<file path="src/rtl/pattern_pkg.sv">
// rtl/pattern_pkg.sv - shared state encoding and counter sizing for the pattern frame sequencer
package pattern_pkg;

  typedef logic [2:0] pfc_state_t;

  localparam pfc_state_t ST_IDLE   = 3'd0;
  localparam pfc_state_t ST_CLEAR  = 3'd1;
  localparam pfc_state_t ST_LOAD   = 3'd2;
  localparam pfc_state_t ST_SHIFT  = 3'd3;
  localparam pfc_state_t ST_DRAIN  = 3'd4;
  localparam pfc_state_t ST_REPORT = 3'd5;

  // Width of a counter that runs 0..n-1; never narrower than one bit.
  function automatic int pfc_cnt_w(input int n);
    return (n <= 2) ? 1 : $clog2(n);
  endfunction

endpackage

</file>
<file path="src/rtl/pattern_ser.sv">
// rtl/pattern_ser.sv - MSB-first word serializer with bit position flags
module pattern_ser
  import pattern_pkg::*;
#(
  parameter int WORD_W = 8
) (
  input  logic              clk_i,
  input  logic              reset_i,
  input  logic              load_i,
  input  logic [WORD_W-1:0] load_data_i,
  input  logic              shift_i,
  input  logic              clr_i,
  output logic              bit_o,
  output logic              last_bit_o,
  output logic              near_last_o
);

  localparam int BIT_W = pfc_cnt_w(WORD_W);

  logic [WORD_W-1:0] sr;
  logic [BIT_W-1:0]  bit_cnt;

  always_ff @(posedge clk_i or negedge reset_i) begin
    if (!reset_i) begin
      sr      <= '0;
      bit_cnt <= '0;
    end else if (clr_i) begin
      sr      <= '0;
      bit_cnt <= '0;
    end else if (load_i) begin
      sr      <= load_data_i;
      bit_cnt <= '0;
    end else if (shift_i) begin
      sr      <= sr << 1;
      bit_cnt <= bit_cnt + BIT_W'(1);
    end
  end

  // The MSB of the register is the bit currently on the wire, so the output is a flop.
  assign bit_o       = sr[WORD_W-1];
  assign last_bit_o  = (bit_cnt == BIT_W'(WORD_W-1));
  assign near_last_o = (WORD_W >= 2) && (bit_cnt == BIT_W'(WORD_W-2));

endmodule

</file>
<file path="src/rtl/pattern_frame_ctrl.sv">
// rtl/pattern_frame_ctrl.sv - frames words onto the pattern detector and reports per-frame match counts
module pattern_frame_ctrl
  import pattern_pkg::*;
#(
  parameter int WORD_W  = 8,
  parameter int CNT_W   = 8,
  parameter int DET_LAT = 1,
  parameter int CLR_CYC = 2
) (
  input  logic              clk_i,
  input  logic              reset_i,
  input  logic              s_valid_i,
  output logic              s_ready_o,
  input  logic [WORD_W-1:0] s_data_i,
  input  logic              s_last_i,
  output logic              det_reset_o,
  output logic              det_data_o,
  input  logic              det_match_i,
  output logic              r_valid_o,
  input  logic              r_ready_i,
  output logic [CNT_W-1:0]  r_count_o,
  output logic              r_ovf_o,
  output logic              r_err_o
);

  localparam int CLR_W = pfc_cnt_w(CLR_CYC);
  localparam int LAT_W = pfc_cnt_w(DET_LAT);

  pfc_state_t       state, state_n;
  logic [CLR_W-1:0] clr_cnt;
  logic [LAT_W-1:0] lat_cnt;
  logic             last_q, last_n;
  logic [CNT_W-1:0] match_cnt, match_cnt_n;
  logic             ovf_q, ovf_n, err_q, err_n;
  logic             ser_load, ser_shift, ser_clr;
  logic             ser_last_bit, ser_near_last, next_is_final;
  logic             s_hs;

  assign s_hs = s_valid_i & s_ready_o;

  pattern_ser #(.WORD_W(WORD_W)) u_ser (
    .clk_i       (clk_i),
    .reset_i     (reset_i),
    .load_i      (ser_load),
    .load_data_i (s_data_i),
    .shift_i     (ser_shift),
    .clr_i       (ser_clr),
    .bit_o       (det_data_o),
    .last_bit_o  (ser_last_bit),
    .near_last_o (ser_near_last)
  );

  always_comb begin
    state_n   = state;
    last_n    = last_q;
    err_n     = err_q;
    ser_load  = 1'b0;
    ser_shift = 1'b0;
    ser_clr   = 1'b0;
    case (state)
      ST_IDLE:   if (s_valid_i) state_n = ST_CLEAR;
      ST_CLEAR:  if (clr_cnt == CLR_W'(CLR_CYC-1)) state_n = ST_LOAD;
      ST_LOAD: begin
        if (s_hs) begin
          ser_load = 1'b1;
          last_n   = s_last_i;
          state_n  = ST_SHIFT;
        end
      end
      ST_SHIFT: begin
        if (!ser_last_bit) begin
          ser_shift = 1'b1;
        end else if (last_q) begin
          ser_clr = 1'b1;
          state_n = ST_DRAIN;
        end else if (s_hs) begin
          // Back-to-back reload keeps the bit stream free of bubbles.
          ser_load = 1'b1;
          last_n   = s_last_i;
        end else begin
          ser_clr = 1'b1;
          err_n   = 1'b1;
          state_n = ST_DRAIN;
        end
      end
      ST_DRAIN:  if (lat_cnt == LAT_W'(DET_LAT-1)) state_n = ST_REPORT;
      ST_REPORT: if (r_ready_i) state_n = ST_IDLE;
      default:   state_n = ST_IDLE;
    endcase
  end

  always_comb begin
    match_cnt_n = match_cnt;
    ovf_n       = ovf_q;
    if (state == ST_CLEAR) begin
      match_cnt_n = '0;
      ovf_n       = 1'b0;
    end else if ((state == ST_SHIFT || state == ST_DRAIN) && det_match_i) begin
      if (&match_cnt) ovf_n = 1'b1;
      else            match_cnt_n = match_cnt + CNT_W'(1);
    end
  end

  // Outputs are registered from next-state values so they line up with the state they describe.
  assign next_is_final = ser_load ? (WORD_W == 1) : (ser_shift & ser_near_last);

  always_ff @(posedge clk_i or negedge reset_i) begin
    if (!reset_i) begin
      state       <= ST_IDLE;
      clr_cnt     <= '0;
      lat_cnt     <= '0;
      last_q      <= 1'b0;
      match_cnt   <= '0;
      ovf_q       <= 1'b0;
      err_q       <= 1'b0;
      s_ready_o   <= 1'b0;
      det_reset_o <= 1'b0;
      r_valid_o   <= 1'b0;
      r_count_o   <= '0;
      r_ovf_o     <= 1'b0;
      r_err_o     <= 1'b0;
    end else begin
      state       <= state_n;
      clr_cnt     <= (state == ST_CLEAR) ? clr_cnt + CLR_W'(1) : '0;
      lat_cnt     <= (state == ST_DRAIN) ? lat_cnt + LAT_W'(1) : '0;
      last_q      <= last_n;
      match_cnt   <= match_cnt_n;
      ovf_q       <= ovf_n;
      err_q       <= (state == ST_CLEAR) ? 1'b0 : err_n;
      s_ready_o   <= (state_n == ST_LOAD) ||
                     ((state_n == ST_SHIFT) && next_is_final && !last_n);
      det_reset_o <= !((state_n == ST_CLEAR) || (state_n == ST_LOAD));
      r_valid_o   <= (state_n == ST_REPORT);
      if (state == ST_DRAIN && state_n == ST_REPORT) begin
        r_count_o <= match_cnt_n;
        r_ovf_o   <= ovf_n;
        r_err_o   <= err_q;
      end
    end
  end

endmodule

</file>
<file path="config.mk">
export PLATFORM = ihp-sg13g2
export DESIGN_NAME = pattern_frame_ctrl
export DESIGN_NICKNAME = d
export VERILOG_FILES = /design/src/rtl/pattern_pkg.sv /design/src/rtl/pattern_ser.sv /design/src/rtl/pattern_frame_ctrl.sv
export SDC_FILE = /design/constraint.sdc
export NUM_CORES = 1
export LEC_CHECK = 0
export BUFFER_PORTS_ARGS = -buffer_cell sg13g2_buf_2
export CAP_MARGIN = 20
export CORE_MARGIN = 20
export CORE_UTILIZATION = 56
export DETAILED_ROUTE_END_ITERATION = 8
export PLACE_DENSITY = 0.81
export SYNTH_ARGS = -nofsm -noshare
export SYNTH_HDL_FRONTEND = slang
export SYNTH_SLANG_ARGS = --single-unit
</file>
<file path="constraint.sdc">
create_clock -name clk_i -period 1.5 [get_ports clk_i]
set_input_delay 0.15 -clock clk_i [delete_from_list [all_inputs] [get_ports clk_i]]
set_output_delay 0.15 -clock clk_i [all_outputs]
set_load 0.01 [all_outputs]
</file>
==> flow_metrics.env, run 1 <==
export IMPL_end_kind="flop"
export IMPL_drv_fanout=0
export IMPL_use_metal4=0
export IMPL_synth_cell_types=28
export IMPL_r2r_cells=6
export IMPL_track_usage=0.05794
export IMPL_wl_per_cell_um=24.77
export IMPL_hold_viol=0
export IMPL_muxShareOfSynthArea=0.06487
export IMPL_worst_slew_margin_rel=0.8898
export IMPL_die_w_um=117.4
export IMPL_dieHeight_um=117.4
export IMPL_cts_root_buffer="buf_4"
export IMPL_grt_util_metal2=0.1514
export IMPL_cts_setup_buffers=0
export IMPL_p_int_uw=2293
export IMPL_start_util=0.6086
export IMPL_comb_power_share=0.214
export IMPL_busiest_layer="Metal2"
export IMPL_cts_max_level=3
export IMPL_dieArea_um2=13790
export IMPL_dp_hpwl_mm=4.366
export IMPL_arrival_ps=1370
export IMPL_finalNonFillerCells=224
export IMPL_antennaDiodeCount=0
export IMPL_vias=1429
export IMPL_r2r_end="det_reset_o"
export IMPL_portBuffers=27
export IMPL_status="finished clean"
export IMPL_firstDrtPassIters=4
export IMPL_setup_viol=0
export IMPL_crit_path_max_fanout=8
export IMPL_r2r_slack_ps=230
export IMPL_post_route_min_period_ps=1275
export IMPL_hold_depth=3
export IMPL_synth_comb_area_leader="simple AND/OR/NAND/NOR gates"
export IMPL_finalMaxSlewViolations=0
export IMPL_critPathLaunchType="flop"
export IMPL_required_ps=1600
export IMPL_synth_seq_cells=40
export IMPL_dp_cells=215
export IMPL_tns_ps=0
export IMPL_grt_start_max_net_pins=9
export IMPL_core_area_um2=5516
export IMPL_numCtsBuffers=9
export IMPL_yosys_warnings=1
export IMPL_cts_tree="built"
export IMPL_grt_use_metal3=0.08840
export IMPL_synth_compound_area_frac=0.09179
export IMPL_antenna_found_initial=0
export IMPL_power_frac_clock=0.146
export IMPL_leakage_uw=0.1299
export IMPL_seq_power_share=0.640
export IMPL_syn_area_um2=3357
export IMPL_yosys_area_share_simple=0.2243
export IMPL_drt_wl_total_mm=5.549
export IMPL_synth_nets=195
export IMPL_cap_violations=0
export IMPL_yosysSeqAreaShare=0.5838
export IMPL_avgSynthCellArea_um2=18.54
export IMPL_cts_buffer_depth=2
export IMPL_hp_start="s_data_i[3]"
export IMPL_drcViolationCount=0
export IMPL_r2r_start="state[0]"
export IMPL_cts_resized=0
export IMPL_vias_per_cell=6.379
export IMPL_tap_cells=0
export IMPL_tightestPinTransition_ps=276.3
export IMPL_path_clk_slew_ps=40
export IMPL_grt_pass1_wl_mm=8.877
export IMPL_ir_drop_mv=11.43
export IMPL_ant_nets=0
export IMPL_power_switching_uw=729.8
export IMPL_synth_xor_xnor_area_share=0.008650
export IMPL_first_iter_violations=94
export IMPL_drive_gt1_frac=0.1741
export IMPL_num_io_pins=28
export IMPL_place_congestion=0.5140
export IMPL_fmax_mhz=784.6
export IMPL_grt_overflow_total=0
export IMPL_nets=240
export IMPL_power_density_nw_per_um2=803.3
export IMPL_postCtsHoldBufs=0
export IMPL_finalCritPeriodShare=0.8497
export IMPL_synth_cells=181
export IMPL_critPathKind="reg -> reg"
export IMPL_worst_clock_skew_ps=5.549
export IMPL_rsz0062_at_grt="no"
export IMPL_min_delay_path_class="in -> reg"
export IMPL_holdPathEnd="u_ser.sr[3]"
export IMPL_fin_util=0.6822
export IMPL_placementRows=19
export IMPL_cts_sinks=40
export IMPL_clk_latency_ps=220
export IMPL_switching_share=0.2414
export IMPL_syn_to_final_growth_pct=12.11
export IMPL_grt_pass1_vias=1417
## final cells by class
| cell class | instances | area [µm²] |
|---|---|---|
| flip-flops and latches | 40 | 1960 |
| fillers | 260 | 1753 |
| multi-input cells | 130 | 1308 |
| repair buffers | 39 | 332.0 |
| clock buffers | 9 | 130.6 |
| inverters | 6 | 32.66 |
## cells in the mapped netlist
master	instances	area, µm²
nand4_1	5	54.43
and4_1	2	29.03
o21ai_1	11	99.79
nor4_1	1	10.89
nor2_1	14	101.6
nor2b_2	1	12.70
nand3b_1	2	25.40
a21o_1	1	12.70
nor3_2	1	16.33
nand3_1	5	45.36
nand2b_1	5	45.36
nor2b_1	7	63.50
nand2b_2	1	14.52
dfrbpq_1	40	1960
buf_8	1	23.59
or2_1	1	9.072
nor3_1	3	27.22
xnor2_1	2	29.03
and3_1	1	12.70
and2_1	13	117.9
buf_2	2	18.14
buf_1	2	14.52
a21oi_1	8	72.58
mux2_1	12	217.7
a221oi_1	1	14.52
inv_1	6	32.66
nand2_1	23	166.9
a22oi_1	10	108.5
## per-layer routing
layer	up-vias	routed length [µm]
Metal1	751	-
Metal2	648	3014
Metal3	30	2432
Metal4	0	102
Metal5	-	0
## per-stage QoR
step / total power, µW / area, µm² / hold slack [ps] / worst slack, ps
finish: 3023 / 3763 / 84.89 / 225.4
global route: 3163 / 3763 / 77.46 / 93.90
CTS: 3032 / 3763 / 79.38 / 246.1
detailed placement: 2596 / 3632 / 243.6 / 235.7
global placement: 2552 / 3632 / 245.7 / 358.1
floorplan: 2388 / 3357 / 230.7 / 465.3
## power by group through the flow
stage               combinational [µW]  sequential [µW]  clock (µW)
floorplan                          466             1920           0
global placement                   621             1930           0
detailed placement                 648             1950           0
CTS                                650             1930         452
global route                       725             1960         483
finish                             648             1930         440
## logic make-up after synthesis
group           after synthesis
compound gates               31
xor+xnor                      2
buf+inv                      11
simple gates                 85
mux                          12
flops                        40
## flip-flops by register name (all words and copies together), names as in the netlist, 3 cells and up
register and flops:
u_ser.sr 8, r_count_o 8, match_cnt 8, u_ser.bit_cnt 3, state 3
## how the worst max path moves through the flow
stage              from            to  cells after the start
6_report       state[0]   det_reset_o                      6
5_1_grt        state[0]   det_reset_o                      6
2_1_floorplan  state[1]  r_count_o[6]                      5
3_3_place_gp   state[0]   det_reset_o                      6
4_1_cts        state[0]   det_reset_o                      6
3_5_place_dp   state[0]   det_reset_o                      6
## placed cells by master, fill, tap and decap left out, drive strengths merged, types with 6 or more instances in the layout
cell	Yosys	routed
a21oi	8	8
a22oi	10	10
and2	13	13
buf	5	48
dfrbpq	40	40
inv	6	6
mux2	12	12
nand2	23	23
nand2b	6	6
nor2	14	14
nor2b	8	8
o21ai	11	11
## critical path: stages, from the launching register on
cell and delay, ps:
dfrbpq_1 270, buf_1 160, and4_1 190, o21ai_1 100, a221oi_1 230, nand2b_1 120
nor2b_1 90
Power figures use the tool's default switching activity.
==> run 2: changes to the inputs <==
Clock period 1.5 ns to 1.2 ns, I/O delays scaled along.
==> run 2 against run 1 <==
  * Routed wire length is 1.1% higher
  * Die area stayed put
  * Register-to-register slack worse by 150 ps
  * Setup slack worse by 150 ps
  * Global-route usage is 0.18 points higher
  * Final area is 2.2% higher
  * Worst hold slack worse by 23 ps
  * Maximum frequency is 13% higher
  * Non-clock buffer count is 8 higher
  * Sequential power is 25% higher
  * Largest power group unchanged
==> flow_metrics.env, run 2 (synthesis gave the netlist of run 1 again) <==
export IMPL_status="finished clean"
export IMPL_p_int_uw=2912
export IMPL_nets=248
export IMPL_grt_pass1_vias=1526
export IMPL_postCtsHoldBufs=0
export IMPL_comb_power_share=0.226
export IMPL_hold_viol=0
export IMPL_critPathKind="reg -> reg"
export IMPL_arrival_ps=1220
export IMPL_cts_sinks=40
export IMPL_tap_cells=0
export IMPL_worst_clock_skew_ps=5.681
export IMPL_min_delay_path_class="in -> reg"
export IMPL_finalMaxSlewViolations=0
export IMPL_cts_tree="built"
export IMPL_switching_share=0.2389
export IMPL_setup_viol=0
export IMPL_crit_path_max_fanout=8
export IMPL_path_clk_slew_ps=40
export IMPL_vias_per_cell=6.461
export IMPL_clk_latency_ps=220
export IMPL_vias=1499
export IMPL_dieArea_um2=13790
export IMPL_cts_max_level=3
export IMPL_portBuffers=27
export IMPL_first_iter_violations=112
export IMPL_mostFrequentLayoutCells="dfrbpq_1, buf_2, nand2_1, buf_1, nor2_1"
export IMPL_tightestPinTransition_ps=274.3
export IMPL_cts_buffer_depth=2
export IMPL_ir_drop_mv=11.10
export IMPL_seq_power_share=0.632
export IMPL_reg_top3="match_cnt (8), r_count_o (8), u_ser.sr (8)"
export IMPL_fin_util=0.6970
export IMPL_core_area_um2=5516
export IMPL_start_util=0.6086
export IMPL_power_density_nw_per_um2=995.3
export IMPL_power_frac_clock=0.141
export IMPL_end_kind="flop"
export IMPL_cts_root_buffer="buf_4"
export IMPL_die_w_um=117.4
export IMPL_finalCritPeriodShare=0.9361
export IMPL_drcViolationCount=0
export IMPL_antennaDiodeCount=0
export IMPL_post_route_min_period_ps=1123
export IMPL_numCtsBuffers=9
export IMPL_wl_per_cell_um=24.19
export IMPL_final_common_cell="dfrbpq_1"
export IMPL_required_ps=1290
export IMPL_dieHeight_um=117.4
export IMPL_leakage_uw=0.1254
export IMPL_grt_overflow_total=0
export IMPL_antenna_found_initial=0
export IMPL_cap_violations=0
export IMPL_fill_cells=255
export IMPL_drt_wl_total_mm=5.612
export IMPL_finalNonFillerCells=232
export IMPL_drive_gt1_frac=0.2026
export IMPL_dp_cells=221
export IMPL_grt_start_max_net_pins=9
export IMPL_ant_nets=0
export IMPL_worst_slew_margin_rel=0.8906
export IMPL_syn_to_final_growth_pct=14.54
export IMPL_drv_fanout=0
export IMPL_power_switching_uw=914.0
export IMPL_firstDrtPassIters=4
export IMPL_place_congestion=0.5148
export IMPL_dp_hpwl_mm=4.398
export IMPL_num_io_pins=28
export IMPL_placementRows=19
export IMPL_critPathLaunchType="flop"
export IMPL_grt_pass1_wl_mm=9.237
export IMPL_track_usage=0.05979
export IMPL_fmax_mhz=890.3
## run 2: cell count changes in the layout (fill, tap and decap cells not counted), sizes merged
cell  delta
buf      +8
## run 2: area by class of cell
class                      instances  area (µm²)  share of cell area
clock buffer                       9       130.6             0.03398
sequential                        40        1965              0.5111
inverter                           6       32.66            0.008495
timing repair buffer              47       395.5              0.1029
multi-input combinational        130        1321              0.3436
## run 2: final timing paths
kind / cells after the start / slack [ps] / to / from
worst max register to register: 6 / 80 / det_reset_o / state[0]
worst max-delay path: 6 / 80 / det_reset_o / state[0]
min in group asynchronous: 1 / 140 / err_q / reset_i
worst min-delay path: 3 / 60 / u_ser.sr[1] / s_data_i[1]
worst min register to register: 1 / 250 / clr_cnt / clr_cnt
max in group asynchronous: 2 / 750 / state[0] / reset_i
## run 2: repair_timing
action / CTS / global route
endpoints found under the setup margin: 0 / 17
endpoints found under the hold margin: 0 / 0
resized for setup: 0 / 6
setup buffers: 0 / 2
## run 2: per-layer routing
layer | GRT usage | wire [µm]
Metal2 | 0.1517 | 2888
Metal3 | 0.09459 | 2477
Metal4 | 0 | 246
Metal5 | 0 | 0
## run 2: power by group through the flow
stage	sequential, µW	clock [µW]	combinational [µW]
after global routing	2440	602	980
after detailed placement	2430	0	841
after floorplan	2400	0	583
final	2420	540	866
after global placement	2410	0	811
after CTS	2410	558	849
## run 2: metrics by stage
step / instance area (µm²) / worst slack (ps) / power (µW) / hold slack (ps) / TNS, ps
after global placement: 3680 / 113.4 / 3223 / 245.7 / 0
after detailed placement: 3680 / 33.05 / 3267 / 243.7 / 0
final: 3845 / 76.72 / 3827 / 61.44 / 0
after floorplan: 3357 / 165.3 / 2984 / 213.5 / 0
after global routing: 3845 / -17.94 / 4024 / 50.26 / -17.94
after CTS: 3810 / 12.32 / 3812 / 53.37 / 0
## run 2: critical path, stage by stage, from the launching register on
cell and delay, ps:
dfrbpq_2 230, buf_2 110, and4_1 170, o21ai_1 100, a221oi_1 190, nand2b_1 110, nor2b_1 90
==> run 3: changes to the inputs <==
Settings changed: SETUP_SLACK_MARGIN from default to 0.3.
==> run 3 against run 2 <==
  * Critical path depth unchanged
  * Non-clock buffer count up 42
  * Core utilization up 10 points
  * Die area unchanged
  * Clock skew up 4.2 ps
  * Worst hold slack worse by 17 ps
  * Sequential cell count unchanged
  * Combinational power up 58%
  * Final area up 15%
  * Sequential share of layout area down 6.4 points
  * First-iteration DRC count up 63%
  * Sequential power about the same
  * Highest routed layer is now Metal5
==> flow_metrics.env, run 3 (synthesis gave the netlist of run 1 again) <==
export IMPL_final_common_cell="buf_1"
export IMPL_vias_per_cell=6.566
export IMPL_place_congestion=0.4905
export IMPL_core_area_um2=5516
export IMPL_dieArea_um2=13790
export IMPL_placementRows=19
export IMPL_path_cells="buf_8 > and4_1 > o21ai_1 > a221oi_1 > nand2b_1 > nor2b_1"
export IMPL_cp_endpoint="det_reset_o"
export IMPL_firstDrtPassIters=4
export IMPL_fin_util=0.8020
export IMPL_drv_fanout=0
export IMPL_r2r_start="state[0]"
export IMPL_numCtsBuffers=9
export IMPL_leakage_uw=0.1044
export IMPL_tightestPinTransition_ps=269.0
export IMPL_crit_path_max_fanout=6
export IMPL_cts_tree="built"
export IMPL_portBuffers=27
export IMPL_first_iter_violations=182
export IMPL_power_frac_clock=0.150
export IMPL_worst_clock_skew_ps=9.862
export IMPL_cts_buffer_depth=2
export IMPL_power_density_nw_per_um2=1008
export IMPL_status="finished clean"
export IMPL_cp_buffers_inverters=1
export IMPL_fmax_mhz=853.6
export IMPL_num_io_pins=28
export IMPL_path_clk_slew_ps=50
export IMPL_antennaDiodeCount=0
export IMPL_finalMaxSlewViolations=0
export IMPL_seq_power_share=0.543
export IMPL_r2r_end="det_reset_o"
export IMPL_finalNonFillerCells=281
export IMPL_required_ps=1310
export IMPL_critPathKind="reg -> reg"
export IMPL_tap_cells=0
export IMPL_critPathLaunch="state[0]"
export IMPL_comb_power_share=0.306
export IMPL_worst_slew_margin_rel=0.8927
export IMPL_switching_share=0.2735
export IMPL_cts_max_level=3
export IMPL_finalCritPeriodShare=0.9763
export IMPL_dp_cells=217
export IMPL_mostFrequentLayoutCells="buf_1, buf_2, dfrbpq_1, nand2_1"
export IMPL_dieHeight_um=117.4
export IMPL_wl_per_cell_um=28.47
export IMPL_cap_violations=0
export IMPL_r2r_slack_ps=30
export IMPL_clk_latency_ps=230
export IMPL_antenna_found_initial=0
export IMPL_hold_viol=0
export IMPL_syn_to_final_growth_pct=31.78
export IMPL_ir_drop_mv=11.95
export IMPL_setup_viol=0
export IMPL_grt_pass1_vias=1725
export IMPL_grt_pass1_wl_mm=11.28
export IMPL_r2r_cells=6
export IMPL_path_depth=6
export IMPL_arrival_ps=1280
export IMPL_critPathMaxStageDelay_ps=240
export IMPL_nets=290
export IMPL_ant_nets=0
export IMPL_grt_start_max_net_pins=9
export IMPL_end_kind="flop"
export IMPL_power_switching_uw=1219
export IMPL_cp_slowest_cell="dfrbpq_2"
export IMPL_p_int_uw=3238
export IMPL_vias=1845
export IMPL_rsz0062_at_grt="yes"
export IMPL_drt_wl_total_mm=7.999
export IMPL_drcViolationCount=0
export IMPL_cts_sinks=40
export IMPL_track_usage=0.07448
export IMPL_reg_top3="match_cnt (8), r_count_o (8), u_ser.sr (8)"
export IMPL_critPathLaunchType="flop"
export IMPL_start_util=0.6086
export IMPL_postCtsHoldBufs=0
export IMPL_die_w_um=117.4
export IMPL_power_uw=4457
export IMPL_grt_overflow_total=0
export IMPL_cp_top_family="simple AND/OR/NAND/NOR gates"
export IMPL_post_route_min_period_ps=1172
export IMPL_drive_gt1_frac=0.3096
export IMPL_dp_hpwl_mm=4.468
export IMPL_cts_root_buffer="buf_4"
export IMPL_min_delay_path_class="in -> reg"
[run 3: cell count changes in the layout (fill, tap and decap cells not counted), moves of 2 or more]
cell,change
buf_2,+5
a21oi_2,+5
dfrbpq_1,-7
buf_4,+2
buf_8,+6
dfrbpq_2,+7
nor2_2,+7
buf_1,+36
nor2_1,-7
nand2_1,-3
a21oi_1,-5
nand2_2,+3
[run 3: power by group through the flow]
stage | Combinational, µW | Sequential (µW) | Clock [µW]
6_report | 1370 | 2420 | 669
5_1_grt | 1480 | 2440 | 724
4_1_cts | 1100 | 2410 | 661
3_5_place_dp | 826 | 2440 | 0
3_3_place_gp | 786 | 2420 | 0
2_1_floorplan | 650 | 2410 | 0
[run 3: worst min-delay path: cells and delay by family]
kind	cells	cell delay, ps
simple gates	2	70
buf+inv	1	60
[run 3: how the worst min path moves through the flow]
stage                             end  slack (ps)         from  cells past startpoint
after floorplan           u_ser.sr[1]         210  s_data_i[1]                      2
after global placement        clr_cnt         240      clr_cnt                      1
after detailed placement      clr_cnt         250      clr_cnt                      1
after CTS                 u_ser.sr[1]          40  s_data_i[1]                      3
after global routing      u_ser.sr[2]          30  s_data_i[2]                      3
final                     u_ser.sr[3]          40  s_data_i[3]                      3
[run 3: repair_timing]
item | 4_1_cts | 5_1_grt
cloned | 0 | 0
setup buffers | 35 | 13
pin swaps | 29 | 17
gates resized for setup | 27 | 18
setup endpoints to repair | 36 | 38
endpoints found under the hold margin | 0 | 0
[run 3: area by class of cell]
cell class	instances	area, µm²
flip-flops and latches	40	1978
multi-input cells	130	1408
fillers	195	1092
repair buffers	89	821.9
clock buffers	16	181.4
inverters	6	34.47
[run 3: stage by stage]
stage          hold WS [ps]  area (µm²)  TNS (ps)  worst slack, ps
2_1_floorplan         213.5        3427         0            211.0
3_3_place_gp          243.6        3669         0            115.8
3_5_place_dp          247.6        3669         0            74.03
4_1_cts               44.91        4233         0            162.9
5_1_grt               29.51        4424    -36.73           -31.13
6_report              44.59        4424         0            28.47
[run 3: per-layer routing]
metal,vias up,track usage,wire length [µm]
Metal5,-,0,19
Metal3,115,0.1031,3156
Metal4,2,0.004795,949
Metal2,872,0.2038,3873
Metal1,856,-,-
